===== config.mk =====
export PLATFORM = ihp-sg13g2
export DESIGN_NAME = systolic_ctrl
export DESIGN_NICKNAME = d
export VERILOG_FILES = /design/src/rtl/systolic_ctrl.sv
export SDC_FILE = /design/constraint.sdc
export NUM_CORES = 1
export LEC_CHECK = 0
export BUFFER_PORTS_ARGS = -buffer_cell sg13g2_buf_2
export CORE_ASPECT_RATIO = 0.6
export CORE_UTILIZATION = 50
export DETAILED_ROUTE_END_ITERATION = 12
export PLACE_DENSITY = 0.73
export SETUP_SLACK_MARGIN = 0.15
export SKIP_LAST_GASP = 1
export SYNTH_ARGS = -nofsm -noshare
export SYNTH_HDL_FRONTEND = slang
export SYNTH_SLANG_ARGS = --single-unit

===== constraint.sdc =====
create_clock -name clk -period 1.9 [get_ports clk]
set_input_delay 0.19 -clock clk [delete_from_list [all_inputs] [get_ports clk]]
set_output_delay 0.19 -clock clk [all_outputs]
set_load 0.005 [all_outputs]

===== src/rtl/systolic_ctrl.sv =====
// systolic_ctrl: sequencer for a 4x4 systolic matrix-multiply array (y = a*b).
// A 16-word B stream is loaded into a held weight bank. Four A rows are buffered
// and then issued to the array on four enabled cycles. Result rows are collected
// onto a ready/valid stream, and the array is stalled through arr_en under
// backpressure.
//
// Ports:
//   clk, rst_n             clock, asynchronous active-low reset
//   start, reload_b        job start pulse; reload_b=1 loads a new B first
//   busy, done, err        job in flight, completion pulse, sticky drain timeout
//   s_b_*                  B element stream (row-major b00..b33)
//   s_a_*                  A row stream (lane k at [k*WIDTH +: WIDTH])
//   m_y_*                  result row stream, m_y_last on the 4th row
//   arr_*                  array interface (enable, clear, a/b operands, results)
module systolic_ctrl #(
  parameter int unsigned WIDTH     = 16,
  parameter int unsigned DRAIN_MAX = 32
) (
  input  logic                  clk,
  input  logic                  rst_n,
  input  logic                  start,
  input  logic                  reload_b,
  output logic                  busy,
  output logic                  done,
  output logic                  err,
  input  logic [WIDTH-1:0]      s_b_data,
  input  logic                  s_b_valid,
  output logic                  s_b_ready,
  input  logic [4*WIDTH-1:0]    s_a_data,
  input  logic                  s_a_valid,
  output logic                  s_a_ready,
  output logic [4*WIDTH-1:0]    m_y_data,
  output logic                  m_y_valid,
  input  logic                  m_y_ready,
  output logic                  m_y_last,
  output logic                  arr_en,
  output logic                  arr_clr,
  output logic [4*WIDTH-1:0]    arr_a,
  output logic                  arr_in_valid,
  output logic [16*WIDTH-1:0]   arr_b,
  input  logic [4*WIDTH-1:0]    arr_y,
  input  logic                  arr_out_valid
);

  localparam int unsigned DW = $clog2(DRAIN_MAX + 1);

  typedef enum logic [2:0] {StIdle, StLoadB, StLoadA, StIssue, StDrain} state_e;

  state_e               state_q, state_d;
  logic [WIDTH-1:0]     b_bank_q [16];
  logic [4*WIDTH-1:0]   a_buf_q  [4];
  logic [3:0]           b_cnt_q, b_cnt_d;
  logic                 b_loaded_q, b_loaded_d;
  logic [1:0]           a_cnt_q, a_cnt_d;     // A load index, reused as issue index
  logic [1:0]           row_cnt_q, row_cnt_d;
  logic [DW-1:0]        drain_cnt_q, drain_cnt_d;
  logic                 err_q, err_d;
  logic                 done_q, done_d;
  logic                 clr_q, clr_d;
  logic [4*WIDTH-1:0]   y_q, y_d;
  logic                 y_valid_q, y_valid_d;
  logic                 y_last_q, y_last_d;

  logic b_we, a_we, capture, y_hs;

  // The array is frozen whenever a held result cannot leave, in every state.
  assign arr_en    = !(y_valid_q && !m_y_ready);
  assign s_b_ready = (state_q == StLoadB);
  assign s_a_ready = (state_q == StLoadA);
  assign b_we      = s_b_ready && s_b_valid;
  assign a_we      = s_a_ready && s_a_valid;
  // Results arriving while idle or loading are stale and dropped.
  assign capture   = arr_out_valid && arr_en && (state_q == StIssue || state_q == StDrain);
  assign y_hs      = y_valid_q && m_y_ready;

  assign busy         = (state_q != StIdle);
  assign done         = done_q;
  assign err          = err_q;
  assign arr_clr      = clr_q;
  assign arr_in_valid = (state_q == StIssue);
  assign arr_a        = (state_q == StIssue) ? a_buf_q[a_cnt_q] : '0;
  assign m_y_data     = y_q;
  assign m_y_valid    = y_valid_q;
  assign m_y_last     = y_valid_q && y_last_q;

  always_comb begin
    for (int i = 0; i < 16; i++) begin
      arr_b[i*WIDTH +: WIDTH] = b_bank_q[i];
    end
  end

  always_comb begin
    state_d     = state_q;
    b_cnt_d     = b_cnt_q;
    b_loaded_d  = b_loaded_q;
    a_cnt_d     = a_cnt_q;
    row_cnt_d   = row_cnt_q;
    drain_cnt_d = drain_cnt_q;
    err_d       = err_q;
    done_d      = 1'b0;
    clr_d       = 1'b0;
    y_d         = y_q;
    y_valid_d   = y_valid_q;
    y_last_d    = y_last_q;

    if (capture) begin
      y_d       = arr_y;
      y_valid_d = 1'b1;
      y_last_d  = (row_cnt_q == 2'd3);
      row_cnt_d = row_cnt_q + 2'd1;
    end else if (y_hs) begin
      y_valid_d = 1'b0;
    end

    unique case (state_q)
      StIdle: begin
        if (start) begin
          clr_d       = 1'b1;
          err_d       = 1'b0;
          row_cnt_d   = '0;
          drain_cnt_d = '0;
          a_cnt_d     = '0;
          b_cnt_d     = '0;
          state_d     = (reload_b || !b_loaded_q) ? StLoadB : StLoadA;
        end
      end
      StLoadB: begin
        if (b_we) begin
          b_cnt_d = b_cnt_q + 4'd1;
          if (b_cnt_q == 4'd15) begin
            b_loaded_d = 1'b1;
            state_d    = StLoadA;
          end
        end
      end
      StLoadA: begin
        if (a_we) begin
          a_cnt_d = a_cnt_q + 2'd1;
          if (a_cnt_q == 2'd3) state_d = StIssue;
        end
      end
      StIssue: begin
        if (arr_en) begin
          a_cnt_d = a_cnt_q + 2'd1;
          if (a_cnt_q == 2'd3) state_d = StDrain;
        end
      end
      StDrain: begin
        if (y_hs && y_last_q) begin
          done_d  = 1'b1;
          state_d = StIdle;
        end else if (capture) begin
          drain_cnt_d = '0;
        end else if (arr_en) begin
          drain_cnt_d = drain_cnt_q + DW'(1);
          if (drain_cnt_q + DW'(1) == DW'(DRAIN_MAX)) begin
            err_d   = 1'b1;
            state_d = StIdle;
          end
        end
      end
      default: state_d = StIdle;
    endcase
  end

  always_ff @(posedge clk or negedge rst_n) begin
    if (!rst_n) begin
      state_q     <= StIdle;
      b_cnt_q     <= '0;
      b_loaded_q  <= 1'b0;
      a_cnt_q     <= '0;
      row_cnt_q   <= '0;
      drain_cnt_q <= '0;
      err_q       <= 1'b0;
      done_q      <= 1'b0;
      clr_q       <= 1'b0;
      y_q         <= '0;
      y_valid_q   <= 1'b0;
      y_last_q    <= 1'b0;
      for (int i = 0; i < 16; i++) b_bank_q[i] <= '0;
      for (int i = 0; i < 4; i++)  a_buf_q[i]  <= '0;
    end else begin
      state_q     <= state_d;
      b_cnt_q     <= b_cnt_d;
      b_loaded_q  <= b_loaded_d;
      a_cnt_q     <= a_cnt_d;
      row_cnt_q   <= row_cnt_d;
      drain_cnt_q <= drain_cnt_d;
      err_q       <= err_d;
      done_q      <= done_d;
      clr_q       <= clr_d;
      y_q         <= y_d;
      y_valid_q   <= y_valid_d;
      y_last_q    <= y_last_d;
      if (b_we) b_bank_q[b_cnt_q] <= s_b_data;
      if (a_we) a_buf_q[a_cnt_q]  <= s_a_data;
    end
  end

endmodule


Yosys cells after proc, flatten, opt, wreduce, memory -nomap -nowiden. Index checks and enable logic that the tools add are counted.

Register bits: 599. Word-level logic and storage cells: 142.

Add/subtract/negate cells: 4. $lt $le $gt $ge: 4. Equality and inequality tests: 23. Multiplexer cells: 50. Bitwise logic cells: 2. Reductions and logical operators: 27.

Operators with widths (count): 256-bit bitwise mux (2); 64-bit 2-to-1 mux (4); 64-bit binary-select mux with 2-bit select (1); 64-bit demux with 2-bit select (1); 16-bit demux with 4-bit select (1); 3-bit 2-to-1 mux (11); 6-bit 2-to-1 mux (4); 16-bit 2-to-1 mux (1); 3-bit one-hot mux with 5 select lines (1); 2-bit 2-to-1 mux (7); 2-bit by 1-bit != test with 1-bit output (second input constant) (6); 6-bit one-hot mux with 2 select lines (1); 1-bit 2-to-1 mux (11); 1-bit logical AND (10); 2-bit != test (second input constant) (5); 10-bit AND reduction (1); 4-bit 2-to-1 mux (2); 4-bit one-hot mux with 2 select lines (1); 4-bit AND reduction (2); 6-bit by 1-bit adder with 6-bit output (second input constant) (1); 3-bit by 2-bit == test with 1-bit output (second input constant) (2); 6-bit == test (second input constant) (1); 3-bit by 2-bit != test with 1-bit output (second input constant) (2); 2-bit one-hot mux with 3 select lines (1); 22 further kinds (31).

Longest topological paths before layout.
Depth in word-level cells: 8. Depth in mapped cells: 10. Gate-level depth less buffers: 5.

Least setup slack after synthesis. No wires, ideal clock.

Kind: register to register. Start point: register state_q[1]. End point: register b_bank_q, in the netlist arr_b[197]. Library setup time: 0.122 ns. Arrival time: 1.164 ns. Required time: 1.778 ns. Setup slack: 0.614 ns. Stages on the path, launching flop included: 11. Path buffers: 5. Cells stage by stage: dfrbpq_1 buf_16 nor2_2 and3_1 buf_4 nand3_1 buf_4 nor3_2 buf_8 buf_8 mux2_1.

Cells in the longest elaborated chain, start to end: 2.

RTL lines: start, declared (RTL line 49) `state_e state_q, state_d;`; start signal, assigned (RTL line 168) `state_q <= StIdle;`; start signal, assigned (RTL line 183) `state_q <= state_d;`; 3-bit by 1-bit == test with 1-bit output (RTL line 68) `assign s_b_ready = (state_q == StLoadB);`; 1-bit logical AND (RTL line 70) `assign b_we = s_b_ready && s_b_valid;`; end signal, assigned by index (RTL line 195) `if (b_we) b_bank_q[b_cnt_q] <= s_b_data;`; end, declared (RTL line 50) `logic [WIDTH-1:0] b_bank_q [16];`.

No other way between the ends. A chain may end at the register's enable or synchronous reset.

Worst setup path after layout.
Start point: register state_q[0]. End point: register y_q[20] (netlist: m_y_data[20]).

Cells in the longest elaborated chain, start to end: 3. Elaborated cells on any way between the ends: 4. Those cells by class: eq/ne: 2; reduce/logical: 2.

RTL lines: 3-bit by 2-bit == test with 1-bit output or 3-bit == test (tied branches) (RTL line 73) `assign capture = arr_out_valid && arr_en && (state_q == StIssue || state_q == StDrain);`; 1-bit logical OR * (RTL line 73); 1-bit logical AND * (RTL line 73); end signal, assigned (RTL line 192) `y_q <= y_d;`; end, declared (RTL line 60) `logic [4*WIDTH-1:0] y_q, y_d;`.

Mark *: on every way between the ends. The rest lies on a longest branch, timed or not.

==> impl_metrics.json <==
{
  "dpl_worst_slack_ns": 0.189,
  "dr_wl_metal3_mm": 45.9,
  "vias": 16117,
  "synth_nets": 1757,
  "clock_sinks": 599,
  "crit_path_start_kind": "register",
  "yosys.cell_types.count": 32,
  "synth_area_per_cell_um2": 28.9,
  "synth_common_cells": "dfrbpq_1, mux2_1, nor2b_1",
  "place_congestion": 0.576,
  "synth.top_cell.area_share": 0.632,
  "required_ns": 2.10,
  "design_area_um2": 56200,
  "swShare": 0.200,
  "p_seq_frac": 0.545,
  "dieArea_um2": 116000,
  "grt_start_max_net_pins": 17,
  "power_density_nw_per_um2": 834,
  "route.detailed.drc": 0,
  "setup_viol": 0,
  "layout_setup_ws_ns": 0.289,
  "combPwrFrac": 0.217,
  "synthCells": 1605,
  "netlist_area_um2": 46400,
  "yosys-top-cells-area": "dfrbpq_1, mux2_1, mux4_1",
  "tns_ns": 0,
  "grt_pass1_wl_mm": 147,
  "rows": 62,
  "leakage_nw": 2750,
  "rsz0062_at_grt": "true",
  "r2r_cells": 8,
  "hold_path_end": "m_y_data[10]$_DFFE_PN0P_",
  "finClkSkew_ns": 0.00760,
  "fin_nets": 2550,
  "tap_cells": 0,
  "final.min_clock_period_ns": 1.61,
  "min_path_type": "input port to register",
  "max_freq_ghz": 0.621,
  "core-area_um2": 92100,
  "drv_fanout": 1,
  "die_h_um": 271,
  "holdWs_ns": 0.0627,
  "synth_warnings": 1,
  "relSlewSlack": 0.862,
  "synth_seq_cells": 599,
  "antenna_cells": 0,
  "post-route-util": 0.610,
  "fillerInstances": 4150,
  "path_max_fanout": 8,
  "cell_internal_pwr_mw": 37.5,
  "cts_root_buf": "buf_16",
  "crit_type": "register to register",
  "dpl.hpwl_mm": 80.8,
  "initial_utilization": 0.504,
  "status": "finished with violations",
  "routed_wl_mm": 103,
  "wl_metal2_mm": 54.5,
  "min_path_cells": 2,
  "p_sw_mw": 9.37,
  "antenna_found_initial": 0,
  "end_kind": "register",
  "drt_first_pass_iters": 4,
  "drv_cap": 0,
  "areaGrowthSynthToFinish_pct": 21.1,
  "placed_cell_area_um2": 51600,
  "ios": 546,
  "cts_buffers": 92,
  "clkPwrFrac": 0.238,
  "clock_path_buffers": 3,
  "vias_per_cell": 6.71,
  "yosysMostFrequentCell": "dfrbpq_1",
  "drt-initial-drc-count": 777,
  "overflow": 0,
  "r2r_slack_ns": 0.29,
  "grt_pass1_vias": 17680,
  "crit_arrival_ns": 1.81,
  "cts_tree": "built",
  "drive_gt1_frac": 0.304,
  "die_w_um": 428,
  "tightest_slew_ns": 0.346,
  "fin_crit_sh": 0.848,
  "yosysTopAreaCell": "dfrbpq_1",
  "clkLatencyLatePin_ns": 0.32,
  "slew_violations": 0,
  "yosysSeqAreaShare": 0.632,
  "violations": "fanout limit",
  "cts.clk_slew.worst_paths_ns": 0.03,
  "regToRegEndpoint": "m_y_data[20]$_DFFE_PN0P_",
  "cts_htree_levels": 4,
  "routedWlPerCell_um": 42.7,
  "r2r_start": "state_q[0]$_DFFE_PN0P_",
  "vdd_drop_max_mv": 10.7,
  "ys.flop_type": "dfrbpq_1",
  "hold_viol_final": 0,
  "ant_nets": 0,
  "hp-start": "arr_y[10]",
  "grt.total_usage": 0.110,
  "metal4_length_mm": 2.13,
  "port_buffers": 545
}
-- power by group through the flow --
stage / Combinational [mW] / Clock, mW / Sequential (mW)
6_report: 10.2 / 11.2 / 25.5
2_1_floorplan: 6.61 / 0 / 25.0
5_1_grt: 10.9 / 11.7 / 25.9
3_3_place_gp: 9.96 / 0 / 25.5
3_5_place_dp: 10.1 / 0 / 25.6
4_1_cts: 10.2 / 11.2 / 25.6
-- worst max-delay path, stage by stage, from the launching register on --
cell	delay [ns]
dfrbpq_1	0.23
buf_1	0.16
or2_1	0.15
o21ai_1	0.13
nand2_1	0.09
buf_4	0.14
buf_1	0.15
buf_1	0.23
mux2_1	0.21
-- cell families (layout without fill, tap and decap cells) --
group           Yosys count  count (layout)  share of synthesized area
compound gates           35              35                    0.00746
xor+xnor                  2               2                   0.000625
buf+inv                 161             958                     0.0484
flops                   599             599                      0.632
mux                     644             644                      0.279
simple gates            164             164                     0.0327
-- metrics by stage --
stage	total power [mW]	cells
after floorplan	31.6	1605
after global placement	35.5	2294
after detailed placement	35.8	2296
after CTS	47.0	2400
after global routing	48.5	2402
final	46.9	2402
-- routing by layer --
| layer | part of all wire | track usage | vias up |
|---|---|---|---|
| Metal1 | - | - | 7848 |
| Metal2 | 0.53 | 0.265 | 8054 |
| Metal3 | 0.45 | 0.181 | 215 |
| Metal4 | 0.021 | 0.00299 | 0 |
| Metal5 | 0 | 0 | - |
-- registers in the layout, summed over array words and instances, names as in the netlist --
name / flops
a_buf_q: 256
arr_b: 256
m_y_data: 64
drain_cnt_q: 6
b_cnt_q: 4
state_q: 3
a_cnt_q: 2
row_cnt_q: 2
arr_clr: 1
b_loaded_q: 1
done: 1
err: 1
m_y_valid: 1
y_last_q: 1
-- worst max path at each step --
stage	cells past startpoint	slack [ns]	endpoint	from
after floorplan	10	0.61	arr_b[197]$_DFFE_PN0P_	state_q[1]$_DFFE_PN0P_
after global placement	7	0.31	arr_a[27]	state_q[1]$_DFFE_PN0P_
after detailed placement	7	0.19	arr_a[25]	state_q[1]$_DFFE_PN0P_
after CTS	5	0.13	arr_a[13]	a_cnt_q[0]$_DFFE_PN0P_
after global routing	8	0.14	arr_a[25]	state_q[1]$_DFFE_PN0P_
final	8	0.29	m_y_data[20]$_DFFE_PN0P_	state_q[0]$_DFFE_PN0P_
-- cells in the final DEF, fill, tap and decap left out, types with 3 or more instances in the layout --
cell           synthesis  routed
nor2b_1               67      67
buf_1                 54     224
nor3_2                 6       6
mux4_1                64      64
inv_1                 12      13
nor2_1                13      13
nand2_1               23      23
mux2_1               580     580
nand3_1               11      11
buf_4                 29      15
nand2b_1               6       6
nor2_2                 3       3
nand2_2                4       4
buf_16                 4      97
and3_1                 3       3
buf_2                 19     593
buf_8                 43      10
a21o_1                 5       5
or2_1                  5       5
o21ai_1               18      18
dlygate4sd3_1          0       6
and2_1                 5       5
dfrbpq_1             599     597
nor3_1                10      10
a21oi_1               10      10
-- layout make-up --
class / count / area, um2 / share of cell area
clock buffer: 97 / 4400 / 0.0782
clock inverter: 1 / 5.44 / 0.0000968
inverter: 12 / 65.3 / 0.00116
multi-input combinational: 845 / 14900 / 0.264
sequential: 599 / 29300 / 0.522
timing repair buffer: 848 / 7560 / 0.134
-- timing repair --
item                                   CTS  global route
resized for setup                       18             7
gates cloned                             0             0
setup endpoints to repair               55            49
hold buffers                             4             2
pin swaps                                1             0
endpoints found under the hold margin    4             2
setup buffers                            2             0
No activity file was read; power rests on OpenSTA's default activity.
